The PDK used here is ASAP7 with modified .lib files: the timing, capacitance and power values were changed, while the .lef, .gds and wire RC files are unchanged. All results below are for the modified .lib, and differ from what the original PDK gives.

**config.mk**
```make
export PLATFORM = asap7
export DESIGN_NAME = status_tx
export DESIGN_NICKNAME = d
export VERILOG_FILES = /design/src/rtl/status_tx.sv
export SDC_FILE = /design/constraint.sdc
export NUM_CORES = 1
export LEC_CHECK = 0
export ABC_AREA = 1
export BUFFER_PORTS_ARGS = -buffer_cell BUFx2_ASAP7_75t_R
export CAP_MARGIN = 20
export CORE_MARGIN = 2
export CORE_UTILIZATION = 65
export CORNER = TC
export DETAILED_ROUTE_END_ITERATION = 8
export PLACE_DENSITY_LB_ADDON = 0.2
export SKIP_CTS_REPAIR_TIMING = 1
export SLEW_MARGIN = 20
export SYNTH_ARGS = -nofsm -noshare
export SYNTH_HDL_FRONTEND = slang
export SYNTH_SLANG_ARGS = --single-unit
export TC_NLDM_LIB_FILES = /design/modified/asap7sc7p5t_AO_RVT_TT_nldm_211120.lib /design/modified/asap7sc7p5t_INVBUF_RVT_TT_nldm_220122.lib /design/modified/asap7sc7p5t_OA_RVT_TT_nldm_211120.lib /design/modified/asap7sc7p5t_SIMPLE_RVT_TT_nldm_211120.lib /design/modified/asap7sc7p5t_SEQ_RVT_TT_nldm_220123.lib
export TNS_END_PERCENT = 20
```
**constraint.sdc**
```tcl
# times in ps, capacitances in fF
create_clock -name clk -period 290 [get_ports clk]
set_clock_uncertainty 5 [all_clocks]
set_input_delay 0 -clock clk [delete_from_list [all_inputs] [get_ports clk]]
set_output_delay 0 -clock clk [all_outputs]
set_load 3 [all_outputs]
```
**src/rtl/status_tx.sv**
```systemverilog
// Status line transmitter: snapshots game state and streams "S dddd T ccc s CR LF" frames to a UART core.
// Optional STATUS_TX_ANSI_EN macro prefixes each frame with an ANSI clear-line sequence.
module status_tx #(
    parameter int CD_W            = 8,
    parameter int HEARTBEAT_TICKS = 100_000_000
) (
    input  logic            clk,
    input  logic            reset_n,
    input  logic [15:0]     score,
    input  logic [CD_W-1:0] count_down,
    input  logic            start,
    input  logic            over,
    input  logic            is_transmitting,
    output logic            transmit,
    output logic [7:0]      tx_byte
);

`ifdef STATUS_TX_ANSI_EN
    localparam int PRE_LEN = 5;
`else
    localparam int PRE_LEN = 0;
`endif
    localparam logic [4:0] PRE      = 5'(PRE_LEN);
    localparam logic [4:0] LAST_IDX = 5'(PRE_LEN + 13);
    localparam logic [3:0] CONV_END = 4'(CD_W - 1);

    typedef enum logic [2:0] {IDLE, CONV, SEND, WAIT_BUSY, WAIT_DONE} state_t;

    state_t        state, state_n;
    logic          pending;
    logic [15:0]   prev_score;
    logic [CD_W-1:0] prev_cd;
    logic          prev_start, prev_over;
    logic [15:0]   snap_score;
    logic          snap_start, snap_over;
    logic [9:0]    bin_sr;
    logic [11:0]   bcd, bcd_adj;
    logic [3:0]    conv_cnt;
    logic [4:0]    idx, body_idx;
    logic [1:0]    wb_cnt;
    logic          ev_hit, hb_hit, req;
    logic          take, do_shift, strobe, idx_inc, wb_inc;
    logic [7:0]    frame_byte, status_char;

    function automatic logic [9:0] sat999(input logic [CD_W-1:0] v);
        logic [10:0] ext;
        ext = 11'(v);
        return (ext > 11'd999) ? 10'd999 : ext[9:0];
    endfunction

    function automatic logic [11:0] dabble(input logic [11:0] b);
        logic [11:0] r;
        r = b;
        for (int i = 0; i < 3; i++)
            if (r[i*4 +: 4] >= 4'd5) r[i*4 +: 4] = r[i*4 +: 4] + 4'd3;
        return r;
    endfunction

    function automatic logic [7:0] digit_char(input logic [3:0] n);
        return (n > 4'd9) ? 8'h3F : 8'h30 + {4'h0, n};
    endfunction

    assign ev_hit = (score != prev_score) || (count_down != prev_cd) ||
                    (start != prev_start) || (over != prev_over);
    assign req     = pending | ev_hit | hb_hit;
    assign bcd_adj = dabble(bcd);

    generate
        if (HEARTBEAT_TICKS > 0) begin : g_hb
            logic [31:0] hb_cnt;
            assign hb_hit = (hb_cnt == 32'(HEARTBEAT_TICKS - 1));
            always_ff @(posedge clk) begin
                if (!reset_n || take || hb_hit) hb_cnt <= '0;
                else                             hb_cnt <= hb_cnt + 32'd1;
            end
        end else begin : g_no_hb
            assign hb_hit = 1'b0;
        end
    endgenerate

    // Byte selection from the frozen snapshot and converted countdown
    assign status_char = snap_over ? 8'h4F : (snap_start ? 8'h52 : 8'h49);
    assign body_idx    = idx - PRE;

    always_comb begin
        frame_byte = 8'h00;
        case (body_idx)
            5'd0:  frame_byte = 8'h53;
            5'd1:  frame_byte = digit_char(snap_score[15:12]);
            5'd2:  frame_byte = digit_char(snap_score[11:8]);
            5'd3:  frame_byte = digit_char(snap_score[7:4]);
            5'd4:  frame_byte = digit_char(snap_score[3:0]);
            5'd5:  frame_byte = 8'h20;
            5'd6:  frame_byte = 8'h54;
            5'd7:  frame_byte = digit_char(bcd[11:8]);
            5'd8:  frame_byte = digit_char(bcd[7:4]);
            5'd9:  frame_byte = digit_char(bcd[3:0]);
            5'd10: frame_byte = 8'h20;
            5'd11: frame_byte = status_char;
            5'd12: frame_byte = 8'h0D;
            5'd13: frame_byte = 8'h0A;
            default: frame_byte = 8'h00;
        endcase
`ifdef STATUS_TX_ANSI_EN
        case (idx)
            5'd0: frame_byte = 8'h1B;
            5'd1: frame_byte = 8'h5B;
            5'd2: frame_byte = 8'h32;
            5'd3: frame_byte = 8'h4B;
            5'd4: frame_byte = 8'h0D;
            default: ;
        endcase
`endif
    end

    always_comb begin
        state_n  = state;
        take     = 1'b0;
        do_shift = 1'b0;
        strobe   = 1'b0;
        idx_inc  = 1'b0;
        wb_inc   = 1'b0;
        case (state)
            IDLE: if (req) begin
                take    = 1'b1;
                state_n = CONV;
            end
            CONV: begin
                do_shift = 1'b1;
                if (conv_cnt == CONV_END) state_n = SEND;
            end
            SEND: if (!is_transmitting) begin
                strobe  = 1'b1;
                state_n = WAIT_BUSY;
            end
            // A byte the UART never acknowledges is treated as sent after four cycles
            WAIT_BUSY: begin
                if (is_transmitting || wb_cnt == 2'd3) state_n = WAIT_DONE;
                else                                    wb_inc  = 1'b1;
            end
            WAIT_DONE: if (!is_transmitting) begin
                if (idx == LAST_IDX) state_n = IDLE;
                else begin
                    idx_inc = 1'b1;
                    state_n = SEND;
                end
            end
            default: state_n = IDLE;
        endcase
    end

    always_ff @(posedge clk) begin
        if (!reset_n) begin
            state      <= IDLE;
            pending    <= 1'b1;
            idx        <= '0;
            conv_cnt   <= '0;
            wb_cnt     <= '0;
            transmit   <= 1'b0;
            tx_byte    <= 8'h00;
            prev_score <= '0;
            prev_cd    <= '0;
            prev_start <= 1'b0;
            prev_over  <= 1'b0;
        end else begin
            state      <= state_n;
            // The snapshot already reflects any change seen in the take cycle
            pending    <= take ? 1'b0 : req;
            prev_score <= score;
            prev_cd    <= count_down;
            prev_start <= start;
            prev_over  <= over;
            transmit   <= strobe;
            if (strobe) tx_byte <= frame_byte;
            if (take)         idx <= '0;
            else if (idx_inc) idx <= idx + 5'd1;
            if (take)          conv_cnt <= '0;
            else if (do_shift) conv_cnt <= conv_cnt + 4'd1;
            if (strobe)      wb_cnt <= '0;
            else if (wb_inc) wb_cnt <= wb_cnt + 2'd1;
        end
    end

    // Snapshot and shift-add-3 datapath; value left-aligned so CD_W shifts suffice
    always_ff @(posedge clk) begin
        if (take) begin
            snap_score <= score;
            snap_start <= start;
            snap_over  <= over;
            bin_sr     <= sat999(count_down) << (10 - CD_W);
            bcd        <= '0;
        end else if (do_shift) begin
            {bcd, bin_sr} <= {bcd_adj, bin_sr} << 1;
        end
    end

endmodule

```
**asap7_excerpts/config.mk**
```make
# Excerpt of asap7/config.mk
# A value set with ?= is a default, which the design's own settings replace.
export DONT_USE_CELLS          = *x1p*_ASAP7* *xp*_ASAP7*
export DONT_USE_CELLS          += SDF* ICG*
export IO_PLACER_H             ?= M4
export IO_PLACER_V             ?= M5
export MIN_ROUTING_LAYER       ?= M2
export MIN_CLK_ROUTING_LAYER   ?= M4
export MAX_ROUTING_LAYER       ?= M7
```
**asap7_excerpts/tech.lef**
```lef
# Excerpt of asap7/lef/asap7_tech_1x_201209.lef
LAYER M1
  TYPE ROUTING ;
  DIRECTION VERTICAL ;
  PITCH 0.036 ;
  WIDTH 0.018 ;
END M1
LAYER M2
  TYPE ROUTING ;
  DIRECTION HORIZONTAL ;
  WIDTH 0.018 ;
  PITCH 0.045 0.036 ;
END M2
LAYER M3
  TYPE ROUTING ;
  DIRECTION VERTICAL ;
  PITCH 0.036 ;
  WIDTH 0.018 ;
END M3
LAYER M4
  TYPE ROUTING ;
  DIRECTION HORIZONTAL ;
  PITCH 0.048 ;
  WIDTH 0.024 ;
END M4
LAYER M5
  TYPE ROUTING ;
  DIRECTION VERTICAL ;
  PITCH 0.048 ;
  WIDTH 0.024 ;
END M5
LAYER M6
  TYPE ROUTING ;
  DIRECTION HORIZONTAL ;
  PITCH 0.064 ;
  WIDTH 0.032 ;
END M6
LAYER M7
  TYPE ROUTING ;
  DIRECTION VERTICAL ;
  PITCH 0.064 ;
  WIDTH 0.032 ;
  TYPE ROUTING ;
  DIRECTION VERTICAL ;
END M7
# Excerpt of asap7/lef/asap7sc7p5t_28_R_1x_220121a.lef
SITE asap7sc7p5t
  CLASS CORE ;
  SIZE 0.054 BY 0.270 ;
END asap7sc7p5t
```
**asap7_excerpts/setRC.tcl**
```tcl
# Excerpt of asap7/setRC.tcl
# Resistance in kohm and capacitance in fF, per um of wire. Final timing uses extracted values instead.
set_layer_rc -layer M2 -resistance 4.62311E-02 -capacitance 1.84542E-01
set_layer_rc -layer M3 -resistance 3.63251E-02 -capacitance 1.53955E-01
set_layer_rc -layer M4 -resistance 2.03083E-02 -capacitance 1.89434E-01
set_layer_rc -layer M5 -resistance 1.93005E-02 -capacitance 1.71593E-01
set_layer_rc -layer M6 -resistance 1.18619E-02 -capacitance 1.76146E-01
set_layer_rc -layer M7 -resistance 1.25311E-02 -capacitance 1.47030E-01
set_wire_rc -signal -resistance 3.23151E-02 -capacitance 1.73323E-01
set_wire_rc -clock -resistance 5.13971E-02 -capacitance 1.44549E-01
```
**asap7_excerpts/modified/cells.lib**
```liberty
/* Modified .lib (not the original ASAP7 values) */
/* An excerpt, not the whole library; the values are the modified ones that the flow read. It holds,
   for a selection of cell families, the type with the most total area after synthesis (run 1). Some
   cells of the worst setup path after synthesis (run 1) are included. Delay tables are given for
   some arcs of that path, cut to the rows and columns near its slews and loads. Further tables are
   examples, with their first few index points only. All files have the units and conditions of the
   first. Other cells, attributes and tables are omitted. */
/* /design/modified/asap7sc7p5t_AO_RVT_TT_nldm_211120.lib (modified) */
library (asap7sc7p5t_AO_RVT_TT_nldm_211120) {
  delay_model : table_lookup;
  capacitive_load_unit (1,ff);
  leakage_power_unit : "1pW";
  time_unit : "1ps";
  voltage_unit : "1V";
  nom_voltage : 0.7;
  lu_table_template (delay_template_7x7_x1) {
    variable_1 : input_net_transition;
    variable_2 : total_output_net_capacitance;
  }
  cell (AO21x1_ASAP7_75t_R) {
    area : 0.08748;
    leakage_power () {
      value : 141.96;
    }
    pin (Y) {
      direction : output;
      function : "(A1 * A2) + (B)";
      timing () {
        related_pin : "A1";
        timing_sense : positive_unate;
        timing_type : combinational;
        cell_rise (delay_template_7x7_x1) {
          index_1 ("5, 10, 20");
          index_2 ("0.72, 1.44, 2.88");
          values ( \
            "9.42396, 11.2736, 14.6347", \
            "10.0502, 11.8989, 15.2569", \
            "11.2004, 13.0511, 16.416" \
          );
        }
      }
    }
    pin (A1) {
      direction : input;
      capacitance : 0.594947;
    }
    pin (A2) {
      direction : input;
      capacitance : 0.609921;
    }
    pin (B) {
      direction : input;
      capacitance : 0.610689;
    }
  }
}
/* /design/modified/asap7sc7p5t_INVBUF_RVT_TT_nldm_220122.lib (modified) */
library (asap7sc7p5t_INVBUF_RVT_TT_nldm_211120) {
  lu_table_template (delay_template_7x7_x1) {
    variable_1 : input_net_transition;
    variable_2 : total_output_net_capacitance;
  }
  power_lut_template (power_template_7x7_x1) {
    variable_1 : input_transition_time;
    variable_2 : total_output_net_capacitance;
  }
  cell (BUFx2_ASAP7_75t_R) {
    area : 0.0729;
    leakage_power () {
      value : 229.196;
    }
    pin (Y) {
      direction : output;
      function : "A";
    }
    pin (A) {
      direction : input;
      capacitance : 0.550307;
    }
  }
  cell (BUFx6f_ASAP7_75t_R) {
    area : 0.1458;
    pin (Y) {
      direction : output;
      function : "A";
      timing () {
        related_pin : "A";
        timing_sense : positive_unate;
        timing_type : combinational;
        cell_fall (delay_template_7x7_x1) {
          index_1 ("5, 10");
          index_2 ("2.88, 5.76, 11.52");
          values ( \
            "12.0504, 13.7593, 16.6167", \
            "13.4412, 15.1515, 18.0147" \
          );
        }
      }
    }
    pin (A) {
      direction : input;
      capacitance : 1.23896;
    }
  }
  cell (INVx1_ASAP7_75t_R) {
    area : 0.04374;
    leakage_power () {
      value : 113.061;
    }
    pin (Y) {
      direction : output;
      function : "!A";
      timing () {
        related_pin : "A";
        timing_sense : negative_unate;
        timing_type : combinational;
        cell_rise (delay_template_7x7_x1) {
          index_1 ("5, 10");
          index_2 ("0.72, 1.44, 2.88");
          values ( \
            "5.59479, 7.97141, 12.6162", \
            "7.04648, 9.40888, 14.0234" \
          );
        }
      }
      internal_power () {
        related_pin : "A";
        rise_power (power_template_7x7_x1) {
          index_1 ("5, 10, 20");
          index_2 ("0.72, 1.44, 2.88");
          values ( \
            "0.144675, 0.148461, 0.151018", \
            "0.138322, 0.141893, 0.142987", \
            "0.136094, 0.138352, 0.142839" \
          );
        }
      }
    }
    pin (A) {
      direction : input;
      capacitance : 0.719116;
    }
  }
}
/* /design/modified/asap7sc7p5t_OA_RVT_TT_nldm_211120.lib (modified) */
library (asap7sc7p5t_OA_RVT_TT_nldm_211120) {
  lu_table_template (delay_template_7x7_x1) {
    variable_1 : input_net_transition;
    variable_2 : total_output_net_capacitance;
  }
  cell (OA21x2_ASAP7_75t_R) {
    area : 0.10206;
    leakage_power () {
      value : 332.527;
    }
    pin (Y) {
      direction : output;
      function : "(A1 * B) + (A2 * B)";
      timing () {
        related_pin : "A1";
        timing_sense : positive_unate;
        timing_type : combinational;
        cell_rise (delay_template_7x7_x1) {
          index_1 ("40, 80, 160");
          index_2 ("1.44, 2.88");
          values ( \
            "22.3087, 24.9341", \
            "27.7552, 30.4512", \
            "35.1539, 37.9893" \
          );
        }
      }
    }
    pin (A1) {
      direction : input;
      capacitance : 0.587965;
    }
    pin (A2) {
      direction : input;
      capacitance : 0.619984;
    }
    pin (B) {
      direction : input;
      capacitance : 0.607013;
    }
  }
}
/* /design/modified/asap7sc7p5t_SIMPLE_RVT_TT_nldm_211120.lib (modified) */
library (asap7sc7p5t_SIMPLE_RVT_TT_nldm_211120) {
  lu_table_template (delay_template_7x7_x1) {
    variable_1 : input_net_transition;
    variable_2 : total_output_net_capacitance;
  }
  power_lut_template (power_template_7x7_x1) {
    variable_1 : input_transition_time;
    variable_2 : total_output_net_capacitance;
  }
  cell (AND2x2_ASAP7_75t_R) {
    area : 0.08748;
    leakage_power () {
      value : 301.07;
    }
    pin (Y) {
      direction : output;
      function : "(A * B)";
    }
    pin (A) {
      direction : input;
      capacitance : 0.565491;
    }
    pin (B) {
      direction : input;
      capacitance : 0.615797;
    }
  }
  cell (AND3x1_ASAP7_75t_R) {
    area : 0.08748;
    pin (Y) {
      direction : output;
      function : "(A * B * C)";
      timing () {
        related_pin : "A";
        timing_sense : positive_unate;
        timing_type : combinational;
        cell_fall (delay_template_7x7_x1) {
          index_1 ("5, 10, 20, 40");
          index_2 ("0.72, 1.44, 2.88");
          values ( \
            "11.3252, 13.5001, 17.4847", \
            "12.8208, 14.9962, 18.9921", \
            "15.54, 17.7342, 21.7463", \
            "19.3003, 21.5945, 25.7099" \
          );
        }
      }
    }
    pin (A) {
      direction : input;
      capacitance : 0.690013;
    }
    pin (B) {
      direction : input;
      capacitance : 0.647028;
    }
    pin (C) {
      direction : input;
      capacitance : 0.646179;
    }
  }
  cell (NAND2x1_ASAP7_75t_R) {
    area : 0.08748;
    leakage_power () {
      value : 107.658;
    }
    pin (Y) {
      direction : output;
      function : "(!A) + (!B)";
    }
    pin (A) {
      direction : input;
      capacitance : 1.01989;
    }
    pin (B) {
      direction : input;
      capacitance : 1.02004;
    }
  }
  cell (NAND2x2_ASAP7_75t_R) {
    area : 0.1458;
    pin (Y) {
      direction : output;
      function : "(!A) + (!B)";
      timing () {
        related_pin : "A";
        timing_sense : negative_unate;
        timing_type : combinational;
        cell_rise (delay_template_7x7_x1) {
          index_1 ("10, 20");
          index_2 ("2.88, 5.76, 11.52");
          values ( \
            "12.7468, 17.7565, 27.5176", \
            "15.8865, 20.8555, 30.6404" \
          );
        }
      }
    }
    pin (A) {
      direction : input;
      capacitance : 1.97971;
    }
    pin (B) {
      direction : input;
      capacitance : 2.10071;
    }
  }
  cell (NOR2x1_ASAP7_75t_R) {
    area : 0.08748;
    leakage_power () {
      value : 87.8072;
    }
    pin (Y) {
      direction : output;
      function : "(!A * !B)";
      timing () {
        related_pin : "A";
        timing_sense : negative_unate;
        timing_type : combinational;
        cell_rise (delay_template_7x7_x1) {
          index_1 ("5, 10");
          index_2 ("0.72, 1.44");
          values ( \
            "5.12787, 6.67802", \
            "5.95863, 7.52101" \
          );
        }
      }
      internal_power () {
        related_pin : "B";
        rise_power (power_template_7x7_x1) {
          index_1 ("5, 10");
          index_2 ("0.72, 1.44");
          values ( \
            "0.250889, 0.255806", \
            "0.242935, 0.250501" \
          );
        }
      }
    }
    pin (A) {
      direction : input;
      capacitance : 1.07146;
    }
    pin (B) {
      direction : input;
      capacitance : 1.08838;
    }
  }
  cell (OR4x1_ASAP7_75t_R) {
    area : 0.10206;
    leakage_power () {
      value : 187.425;
    }
    pin (Y) {
      direction : output;
      function : "(A) + (B) + (C) + (D)";
      timing () {
        related_pin : "A";
        timing_sense : positive_unate;
        timing_type : combinational;
        cell_rise (delay_template_7x7_x1) {
          index_1 ("5, 10");
          index_2 ("0.72, 1.44, 2.88");
          values ( \
            "12.5517, 15.4028, 20.8182", \
            "14.128, 16.9656, 22.386" \
          );
        }
      }
    }
    pin (A) {
      direction : input;
      capacitance : 0.572328;
    }
    pin (B) {
      direction : input;
      capacitance : 0.529781;
    }
    pin (C) {
      direction : input;
      capacitance : 0.525866;
    }
    pin (D) {
      direction : input;
      capacitance : 0.544543;
    }
  }
  cell (TIELOx1_ASAP7_75t_R) {
    area : 0.04374;
    leakage_power () {
      value : 2.93039;
    }
    pin (L) {
      direction : output;
      function : "0";
    }
  }
  cell (XOR2x2_ASAP7_75t_R) {
    area : 0.16038;
    leakage_power () {
      value : 480.983;
    }
    pin (Y) {
      direction : output;
      function : "(A * !B) + (!A * B)";
      timing () {
        related_pin : "A";
        timing_sense : positive_unate;
        timing_type : combinational;
        when : "!B";
        cell_rise (delay_template_7x7_x1) {
          index_1 ("5, 10, 20");
          index_2 ("1.44, 2.88, 5.76");
          values ( \
            "22.3974, 26.1959, 32.7059", \
            "23.5703, 27.3662, 33.8761", \
            "25.7451, 29.5233, 36.0105" \
          );
        }
      }
    }
    pin (A) {
      direction : input;
      capacitance : 0.985296;
    }
    pin (B) {
      direction : input;
      capacitance : 1.04007;
    }
  }
}
/* /design/modified/asap7sc7p5t_SEQ_RVT_TT_nldm_220123.lib (modified) */
library (asap7sc7p5t_SEQ_RVT_TT_nldm_220123) {
  lu_table_template (delay_template_7x7) {
    variable_1 : input_net_transition;
    variable_2 : total_output_net_capacitance;
  }
  power_lut_template (passive_power_template_7x1) {
    variable_1 : input_transition_time;
  }
  cell (DFFHQNx1_ASAP7_75t_R) {
    area : 0.2916;
    leakage_power () {
      value : 340.011;
    }
    pin (QN) {
      direction : output;
      function : "IQN";
      timing () {
        related_pin : "CLK";
        timing_sense : non_unate;
        timing_type : rising_edge;
        cell_rise (delay_template_7x7) {
          index_1 ("5, 10, 20");
          index_2 ("1.44, 2.88, 5.76");
          values ( \
            "29.5023, 34.0261, 41.6114", \
            "30.4891, 35.0138, 42.5982", \
            "32.3472, 36.8714, 44.4563" \
          );
        }
      }
    }
    pin (CLK) {
      direction : input;
      capacitance : 0.59342;
      internal_power () {
        when : "(!D * !QN)";
        fall_power (passive_power_template_7x1) {
          index_1 ("5, 10, 20");
          values ( \
            "0.614006, 0.610333, 0.604021" \
          );
        }
      }
    }
    pin (D) {
      direction : input;
      capacitance : 0.698528;
    }
    ff (IQN,IQNN) {
      clocked_on : "CLK";
      next_state : "!D";
    }
  }
}
```
(results with the modified .lib)
======== Use of the excerpt's cells after synthesis (run 1) ========
cells by type
  library cell                   number  area (µm²)
  DFFHQNx1                       119     34.700
  NOR2x1                         228     19.945
  INVx1                          131     5.730
  AO21x1                         61      5.336
  NAND2x1                        44      3.849
  OA21x2                         31      3.164
  XOR2x2                         18      2.887
  AND2x2                         29      2.537
  AND3x1                         27      2.362
  NAND2x2                        6       0.875
  BUFx2                          10      0.729
  OR4x1                          5       0.510
  BUFx6f                         1       0.146
  TIELOx1                        1       0.044
  types not in the excerpt (30)  143     19.158
  all cells                      854     101.973

======== Worst setup path after synthesis (run 1), arc by arc ========
No wires, ideal clock.
launch
  kind .................................... reg-to-reg
  clock arrival at the launching flip-flop .. 0.0 ps
arcs
  library cell  pins       edge in and out  input transition (ps)  fanout  output load (fF)  arc delay (ps)
  DFFHQNx1      CLK to QN  rise to rise     0.0                    5       5.76              40.6
  NOR3x2        A to Y     rise to fall     34.6                   3       3.37              11.4
  NAND2x2       A to Y     fall to rise     13.2                   5       5.91              19.0
  NOR2x2        B to Y     rise to fall     28.1                   6       4.18              10.5
  AND3x1        A to Y     fall to fall     11.8                   1       1.24              14.9
  BUFx6f        A to Y     fall to fall     9.5                    9       8.19              16.2
  NAND2x2       B to Y     fall to rise     10.6                   9       9.07              22.2
  OA21x2        A1 to Y    rise to rise     40.7                   1       1.03              21.7
  NOR2x1        A to Y     rise to fall     8.0                    1       1.07              6.0
  NOR2x1        A to Y     fall to rise     6.9                    1       0.70              5.4
at the end point
  arrival ................................. 167.8 ps
  data required time ...................... 275.7 ps
  setup slack ............................. 107.9 ps

(results with the modified .lib)
==> results of run 1 <==
## report_power, final
group	internal [W]	total [W]	leakage [nW]	switching [W]
logic	0.000375	0.000843	112	0.000468
clock network	0.000443	0.000682	14.3	0.000239
registers	0.000709	0.000807	39.4	0.0000973
## synthesized netlist by cell type (2+ instances only)
master and instances:
AND3x1 27, INVx2 10, NOR2x2 3, OAI22x1 3, INVx1 131, AND2x2 29, XOR2x2 18, DFFHQNx1 119
AOI22x1 5, AOI211x1 10, XNOR2x2 4, AO21x1 61, OA21x2 31, BUFx12f 2, AND4x2 3, AOI21x1 17
NOR3x1 18, AOI221x1 2, OA211x2 6, OR3x1 5, OAI21x1 26, NOR3x2 2, OR4x1 5, BUFx3 5
NOR2x1 228, AO22x1 2, NAND2x1 44, NAND2x2 6, NAND3x1 3, BUFx2 10, AO221x1 6
## state kept, by name, indices dropped and copies added, names as in the netlist
signal,cells
g_hb.hb_cnt,32
prev_score,16
snap_score,16
bcd,12
bin_sr,8
prev_cd,8
tx_byte,7
idx,5
conv_cnt,4
state,3
wb_cnt,2
pending,1
prev_over,1
prev_start,1
snap_over,1
snap_start,1
transmit,1
## worst max-delay path: cells and delay by family, from the launching register on
family                 cells  cell delay, ps
AO/OA/AOI/OAI              2              13
buffers and inverters      4              70
flip-flops                 1              37
AND/OR/NAND/NOR            8              98
## logic make-up (layout without fill, tap and decap cells)
kind of cell / Yosys count / count (layout) / share of synthesized area
buf+inv: 160 / 367 / 0.0811
simple gates: 379 / 379 / 0.352
xor+xnor: 24 / 24 / 0.0380
flops: 119 / 119 / 0.340
compound gates: 171 / 171 / 0.188
other cells: 1 / 1 / 0.000429
## path summary, 6_finish.rpt
| kind | slack, ps | to | cells after the start | startpoint |
|---|---|---|---|---|
| max | 49 | bin_sr[9] | 14 | prev_score[4] |
| min | 4 | snap_score[0] | 6 | score[0] |
| max reg2reg | 49 | bin_sr[9] | 14 | prev_score[4] |
| min reg2reg | 25 | wb_cnt[1] | 1 | wb_cnt[1] |
## final cells by class
class,count,area share
multi-input combinational,574,0.481
sequential,119,0.283
timing repair buffer,194,0.116
inverter,141,0.0515
clock buffer,28,0.0441
tap,90,0.0214
clock inverter,4,0.00262
tie,1,0.000357
## per-stage QoR
stage               std cells  power (W)  hold WS, ps  instance area, µm²
floorplan                 854    0.00147        -2.67                 102
global placement          965    0.00149         14.8                 106
detailed placement        965    0.00150         14.8                 106
CTS                       997    0.00217        -50.9                 111
global route             1151    0.00239         1.40                 123
finish                   1151    0.00233         3.84                 123
## layer usage
metal / vias up / share of wire / track usage
M7: - / 0 / 0
M6: 0 / 0 / 0
M5: 0 / 0.024 / 0.0167
M4: 52 / 0.091 / 0.0275
M3: 453 / 0.53 / 0.173
M2: 4079 / 0.35 / 0.177
M1: 3087 / - / -
==> run_results.csv, run 1 <==
group,metric,value,unit
routing,antenna_left,0,
place,io_buffer_count,36,
worst_setup_path,critPathMostFrequentCell,"NOR2x1",
routing,routed_via_density,6.66,
routing,m3WireLength,1150,µm
global_route,grt_pass1_wl,2910,µm
global_route,grt.overflow.total,0,
global_route,grt_pass1_vias,6428,
worst_setup_path,cpMaxStageDelayCell,"DFFHQNx1",
worst_setup_path,critPathMaxFanout,33,
final_layout,final_common_cell,"NOR2x1",
final_layout,drive_above_1_share,0.324,
synth,syn_nets,883,
synth,synth-main-ff-cell,"DFFHQNx1",
worst_setup_path,crit_chain,"NOR2x1, NOR2x1, INVx1, NOR2x1, NAND2x1, NOR2x1, NAND2x2, NOR3x2, NOR2x2, BUFx6f, AOI21x1, BUFx2, OAI21x1, BUFx2",
sta,fmax,4140,MHz
final_layout,multi_input_area,59.0,µm²
routing,drt_iter0_markers,177,
die,initial_core_util,0.676,
power,vdd_drop_max,0.00691,V
sta,period_share,0.832,
synth,yosysTopAreaCell,"DFFHQNx1",
sta,finalHoldViolCount,0,
final_layout,seq_area,34.7,µm²
clocking,worstSkewPairLatency,64,ps
sta,fin_crit,241,ps
power,power_leakage,165,nW
routing,wl_per_cell,1.88,µm
worst_setup_path,cp-start-kind,"flip-flop",
routing,vias,7671,
die,row_count,45,
die,pin_count,38,
worst_setup_path,critical_path.max_stage_delay,37,ps
synth,syn_avg_cell_area,0.119,µm²
clocking,clock_path_buffers,2,
routing,drt-m2-wl,767,µm
synth,postSynth.asyncResetShare,0,
final_layout,fill_cells,613,
routing,dr.pass1.iters,6,
clocking,cts.sinks,119,
sta,setup_viol_count_final,0,
final_layout,syn2layout_area_growth,20.3,%
die,die_w,16.5,µm
final_layout,n_antenna_cell,0,
global_route,grt_max_degree,34,
routing,drc_errors,0,
sta,max_slew_margin,0.637,
worst_setup_path,crit_arrival,290,ps
place,gp_congestion,0.559,
routing,dr_wl_m4,198,µm
clocking,cts_inserted_buffers,17,
worst_setup_path,critPathKind,"reg -> reg",
synth,synth_area,102,µm²
synth,ys_ff_latch,119,
synth,yosysWarnings,1,
final_layout,nets,1077,
outcome,status,"finished clean",
clocking,cts_max_level,4,
synth,ys_seq_area_frac,0.340,
die,die_area,273,µm²
sta,worst_slack,48.6,ps
sta,rsz0062_at_grt,"false",
worst_setup_path,critPathCaptureType,"flip-flop",
clocking,cts_tree,"built",
place,dp_hpwl,1370,µm
sta,finalSetupTns,0,ps
clocking,cts_root_buf,"BUFx4",
final_layout,utilization,0.813,
hold_path,hold_class,"in -> reg",
power,power.density,19000,nW/µm²
place,place_ws,72.8,ps
worst_setup_path,critical_path_required,338,ps
die,die_h,16.5,µm
die,core_area,151,µm²
flow_run,drv_cap,0,
sta,drv_slew,0,
routing,wl,2170,µm
clocking,path_clk_slew,13,ps
final_layout,layout_common_cells,"NOR2x1 (228), BUFx2 (190), INVx1 (131)",
synth,netlist_instances,854,
sta,worst_pin_slew,116,ps
global_route,track_usage,0.0816,
synth,synth_top_area_share,0.340,
synth,yosysUniqueCellTypes,44,
synth,ys_top_cells_by_area,"DFFHQNx1 (34%), NOR2x1 (20%), INVx1 (5.6%), AO21x1 (5.2%), NAND2x1 (3.8%)",
Power figures use the tool's default switching activity.
==> inputs of run 2 (changes only) <==
--- a/config.mk
+++ b/config.mk
@@ -5,11 +5,11 @@
 export SDC_FILE = /design/constraint.sdc
 export NUM_CORES = 1
 export LEC_CHECK = 0
-export ABC_AREA = 1
+export ABC_AREA = 0
 export BUFFER_PORTS_ARGS = -buffer_cell BUFx2_ASAP7_75t_R
 export CAP_MARGIN = 20
 export CORE_MARGIN = 2
-export CORE_UTILIZATION = 65
+export CORE_UTILIZATION = 55
 export CORNER = TC
 export DETAILED_ROUTE_END_ITERATION = 8
 export PLACE_DENSITY_LB_ADDON = 0.2
==> constraint.sdc (replaced) <==
# times in ps, capacitances in fF
create_clock -name clk -period 200 [get_ports clk]
set_clock_uncertainty 5 [all_clocks]
set_input_delay 0 -clock clk [delete_from_list [all_inputs] [get_ports clk]]
set_output_delay 0 -clock clk [all_outputs]
set_load 3 [all_outputs]
(results with the modified .lib)
==> run_results.csv, run 2 <==
group,metric,value,unit
final_layout,fill_cells,620,
flow_run,drv_cap,0,
global_route,grt_pass1_vias,5816,
routing,drt_iter0_markers,172,
worst_setup_path,worstRegToRegCells,8,
place,gp_congestion,0.600,
worst_setup_path,reg2reg_from,"prev_score[10]",
clocking,clock_path_buffers,2,
clocking,cts_inserted_buffers,17,
die,die_h,16.3,µm
final_layout,layout_common_cells,"BUFx2 (143), BUFx3 (122), DFFHQNx1 (116)",
worst_setup_path,reg2reg_to,"state[1]",
worst_setup_path,critPathKind,"reg -> reg",
synth,syn_avg_cell_area,0.135,µm²
sta,worst_pin_slew,93.9,ps
final_layout,top_regs,"g_hb.hb_cnt (32), prev_score (16), snap_score (16)",
final_layout,drive_above_1_share,0.510,
synth,syn_nets,648,
synth,yosysUniqueCellTypes,37,
worst_setup_path,critical_path_required,253,ps
sta,rsz0062_at_grt,"true",
sta,finalSetupTns,-5515,ps
place,dp_hpwl,1270,µm
synth,postSynth.asyncResetShare,0,
final_layout,final_common_cell,"BUFx2",
sta,period_share,1.41,
place,dp.cells,834,
synth,ys_top_cells_by_area,"DFFHQNx1 (41%), AO21x1 (5.8%), AND2x2 (5.6%), XNOR2x2 (4.8%), BUFx2 (3.7%)",
worst_setup_path,crit_arrival,336,ps
outcome,failed_checks,"negative setup slack",
die,row_count,45,
global_route,grt_max_degree,41,
synth,synth_top_area_share,0.414,
routing,m3WireLength,1020,µm
hold_path,hold_class,"in -> reg",
global_route,grt_pass1_wl,2700,µm
clocking,cts_max_level,4,
synth,yosysTopAreaCell,"DFFHQNx1",
sta,max_slew_margin,0.707,
worst_setup_path,critPathMaxFanout,5,
power,power_leakage,195,nW
synth,synthTopCellsByCount,"DFFHQNx1 (119), AO21x1 (56), AND2x2 (54)",
place,io_buffer_count,36,
sta,fin_crit,283,ps
synth,synth-main-ff-cell,"DFFHQNx1",
final_layout,syn2layout_area_growth,34.2,%
final_layout,largest_register,"g_hb.hb_cnt",
synth,ys_seq_area_frac,0.414,
die,die_w,16.3,µm
synth,netlist_instances,619,
die,core_area,149,µm²
power,vdd_drop_max,0.00869,V
clocking,cts.sinks,119,
routing,drc_errors,0,
hold_path,worstHoldStart,"count_down[2]",
synth,synth_area,83.8,µm²
routing,wl_per_cell,2.00,µm
routing,dr_wl_m4,206,µm
final_layout,utilization,0.754,
routing,drt-m2-wl,670,µm
final_layout,largest_register_ffs,32,
global_route,track_usage,0.0776,
routing,vias,6830,
worst_setup_path,critPathCaptureType,"flip-flop",
power,power.density,27400,nW/µm²
sta,drv_slew,0,
hold_path,min_delay_worst_endpoint,"bin_sr[4]",
outcome,status,"finished with violations",
synth,yosysWarnings,1,
sta,fmax,3540,MHz
worst_setup_path,regToRegSetupSlack,-83,ps
clocking,worstSkewPairLatency,64,ps
routing,routed_via_density,7.02,
worst_setup_path,cp-start-kind,"flip-flop",
sta,worst_slack,-82.7,ps
routing,antenna_left,0,
die,die_area,267,µm²
die,pin_count,38,
global_route,grt.overflow.total,0,
final_layout,nets,900,
routing,wl,1950,µm
clocking,cts_root_buf,"BUFx4",
sta,finalHoldViolCount,0,
synth,synth.most_common_cell,"DFFHQNx1",
clocking,cts_tree,"built",
final_layout,fin_cells,973,
clocking,path_clk_slew,13,ps
sta,setup_viol_count_final,83,
die,initial_core_util,0.562,
routing,dr.pass1.iters,4,
synth,ys_ff_latch,119,
hold_path,whs_path_depth,6,
final_layout,n_antenna_cell,0,
run 2: changes by cell type after synthesis, moves of 17 or more:
cell     previous run  this run
AND2x2             29        54
BUFx2              10        43
INVx1             131        42
NOR2x1            228        11
NOR3x1             18         1
OA21x2             31        10
OR3x1               5        30
XNOR2x2             4        25
run 2: cell families after synthesis:
family | synth area share
xor gates and xnor gates | 0.0670
and+or+nand+nor | 0.239
other | 0.000522
DFF | 0.414
AOI/OAI and AO/OA | 0.216
buffers and inverters | 0.0632
run 2: cell type report:
type | instances | area, µm² | share of cell area
clock buffers | 21 | 4.65 | 0.0414
clock inverters | 10 | 1.17 | 0.0104
inverters | 42 | 1.85 | 0.0165
multi-input cells | 412 | 44.4 | 0.395
flip-flops and latches | 119 | 34.7 | 0.309
well taps | 90 | 2.62 | 0.0234
tie cells | 1 | 0.0437 | 0.000389
repair buffers | 278 | 22.9 | 0.204
run 2: where the power goes:
group / internal, W / switching [W] / leakage (nW)
sequential: 0.00102 / 0.000124 / 39.6
combinational: 0.000457 / 0.000497 / 141
clock: 0.000593 / 0.000385 / 14.5
total: 0.00207 / 0.00101 / 195
run 2: per-stage QoR:
stage	setup slack (ps)	hold WS [ps]	cell area, µm²	total power, W
4_1_cts	-77.4	-50.8	104	0.00301
2_1_floorplan	-83.1	-0.553	84.2	0.00187
3_3_place_gp	-67.6	16.2	98.2	0.00203
6_report	-82.7	3.67	112	0.00308
3_5_place_dp	-71.6	17.1	98.2	0.00204
5_1_grt	-82.2	1.59	112	0.00315
run 2: worst max-delay path, stage by stage, from the launching register on:
cell      delay (ps)
DFFHQNx1          31
XNOR2x2           35
OR4x1             40
OR5x1             42
OR4x1             49
BUFx3             23
BUFx6f            15
OA21x2            18
AO32x1            17
run 2: how the worst max path moves through the flow:
stage                    from               to  slack, ps  depth (start not counted)
2_1_floorplan  g_hb.hb_cnt[0]  g_hb.hb_cnt[30]        -83                          8
3_3_place_gp       prev_cd[5]        bin_sr[7]        -68                          7
3_5_place_dp       prev_cd[5]        bin_sr[4]        -72                          7
4_1_cts            prev_cd[5]        bin_sr[3]        -77                          7
5_1_grt        prev_score[10]         state[1]        -82                          8
6_report       prev_score[10]         state[1]        -83                          8
run 2: metal layers:
metal	up-vias	GRT usage	share of wire
M3	411	0.159	0.52
M6	2	0	0
M1	2682	-	-
M7	-	0	0.0010
M2	3672	0.165	0.34
M4	61	0.0320	0.11
M5	2	0.0206	0.028
==> inputs of run 3 (changes only) <==
==> constraint.sdc (replaced) <==
# times in ps, capacitances in fF
create_clock -name clk -period 200 [get_ports clk]
set_clock_uncertainty 5 [all_clocks]
set_input_delay 10 -clock clk [delete_from_list [all_inputs] [get_ports clk]]
set_output_delay 10 -clock clk [all_outputs]
set_load 3 [all_outputs]
(results with the modified .lib)
==> run_results.csv, run 3 (synthesis gave the netlist of run 2 again) <==
group,metric,value,unit
final_layout,utilization,0.739,
routing,antenna_left,0,
worst_setup_path,cpMaxStageDelayCell,"OR4x1",
global_route,grt_pass1_vias,5815,
worst_setup_path,cpLargestDelayFamily,"simple AND/OR/NAND/NOR gates",
outcome,failed_checks,"negative setup slack",
worst_setup_path,critPathCaptureType,"flip-flop",
die,die_h,16.3,µm
sta,finalSetupTns,-5157,ps
die,core_area,149,µm²
sta,period_share,1.39,
clocking,clock_path_buffers,2,
die,initial_core_util,0.562,
sta,worst_pin_slew,95.8,ps
final_layout,nets,874,
place,dp_hpwl,1250,µm
clocking,cts_root_buf,"BUFx4",
sta,fmax,3610,MHz
sta,fin_crit,277,ps
worst_setup_path,cp-start-kind,"flip-flop",
sta,max_slew_margin,0.701,
power,vdd_drop_max,0.0102,V
clocking,cts_tree,"built",
outcome,status,"finished with violations",
sta,setup_viol_count_final,84,
power,power.density,27800,nW/µm²
hold_path,hold_class,"in -> reg",
clocking,worstSkewPairLatency,63,ps
die,pin_count,38,
worst_setup_path,crit_arrival,325,ps
global_route,grt_pass1_wl,2670,µm
final_layout,layout_common_cells,"BUFx3 (124), DFFHQNx1 (118), BUFx2 (117)",
routing,routed_via_density,6.82,
routing,drt_iter0_markers,181,
die,die_area,267,µm²
flow_run,drv_cap,0,
clocking,cts_max_level,4,
final_layout,drive_above_1_share,0.491,
die,row_count,45,
worst_setup_path,critPathKind,"reg -> reg",
final_layout,top_regs,"g_hb.hb_cnt (32), prev_score (16), snap_score (16)",
worst_setup_path,critPathMaxFanout,7,
final_layout,fill_cells,683,
die,die_w,16.3,µm
worst_setup_path,cp_num_buf_inv,2,
global_route,grt_max_degree,41,
place,io_buffer_count,36,
global_route,grt.overflow.total,0,
clocking,cts.sinks,119,
routing,dr.pass1.iters,4,
final_layout,largest_register,"g_hb.hb_cnt",
worst_setup_path,critical_path_required,248,ps
clocking,path_clk_slew,12,ps
worst_setup_path,critical_path.max_stage_delay,48,ps
final_layout,syn2layout_area_growth,31.4,%
routing,wl,1760,µm
power,power_leakage,191,nW
place,gp_congestion,0.569,
routing,drc_errors,0,
sta,drv_slew,0,
final_layout,largest_register_ffs,32,
worst_setup_path,crit_chain,"XNOR2x2, OR4x1, OR5x1, OR4x1, BUFx6f, BUFx6f, AOI21x1, AO221x1",
final_layout,n_antenna_cell,0,
global_route,track_usage,0.0765,
final_layout,final_common_cell,"BUFx3",
sta,rsz0062_at_grt,"true",
clocking,cts_inserted_buffers,17,
routing,vias,6464,
sta,finalHoldViolCount,0,
routing,wl_per_cell,1.86,µm
sta,worst_slack,-77.3,ps
==> run 3: cell count changes in the layout (fill, tap and decap cells not counted), sizes merged <==
cell and change:
BUF -23, CKINVDC -1, INV -1
==> run 3: path summary, 6_finish.rpt <==
kind,end,start,cells after the start,slack [ps]
hold reg to reg,tx_byte[3],tx_byte[3],1,25
setup / recovery,bin_sr[9],prev_score[9],8,-77
setup reg to reg,bin_sr[9],prev_score[9],8,-77
hold / removal,bin_sr[3],count_down[1],5,4
==> run 3: worst reg2reg max path: cells and delay by family (launching register included) <==
family,cells,stage delay [ps]
buf+inv,2,38
flops,1,30
xor+xnor,1,35
simple gates,3,131
compound gates,2,29
==> run 3: layout make-up <==
cell class | count | area (µm²) | share of cell area
tie | 1 | 0.0437 | 0.000397
tap | 90 | 2.62 | 0.0238
timing repair buffer | 252 | 21.0 | 0.191
sequential | 119 | 34.7 | 0.315
inverter | 42 | 1.85 | 0.0168
clock buffer | 24 | 5.00 | 0.0454
clock inverter | 8 | 0.700 | 0.00636
multi-input combinational | 412 | 44.1 | 0.401
==> run 3: per-stage QoR <==
step                worst slack, ps  power, W  instance area [µm²]  cells  hold slack [ps]
CTS                           -83.0   0.00301                  104    865            -40.9
floorplan                     -83.1   0.00187                 84.2    619             9.45
detailed placement            -77.0   0.00204                 98.2    833             25.3
global placement              -70.5   0.00203                 98.2    833             25.1
global route                  -80.7   0.00313                  110    948             1.64
finish                        -77.3   0.00305                  110    948             3.72
==> run 3: per-layer routing <==
metal / vias to the layer above / part of all wire / global-route usage / routed length [µm]
M1: 2632 / - / - / -
M2: 3464 / 0.37 / 0.167 / 655
M3: 326 / 0.51 / 0.159 / 905
M4: 42 / 0.093 / 0.0277 / 163
M5: 0 / 0.019 / 0.0156 / 34
M6: 0 / 0 / 0 / 0
M7: - / 0 / 0 / 0
==> run 3: report_power, final <==
part / internal, W / leakage (nW) / switching (W)
Combinational: 0.000448 / 137 / 0.000484
Clock: 0.000619 / 14.4 / 0.000361
Sequential: 0.00102 / 39.5 / 0.000121
Total: 0.00209 / 191 / 0.000967
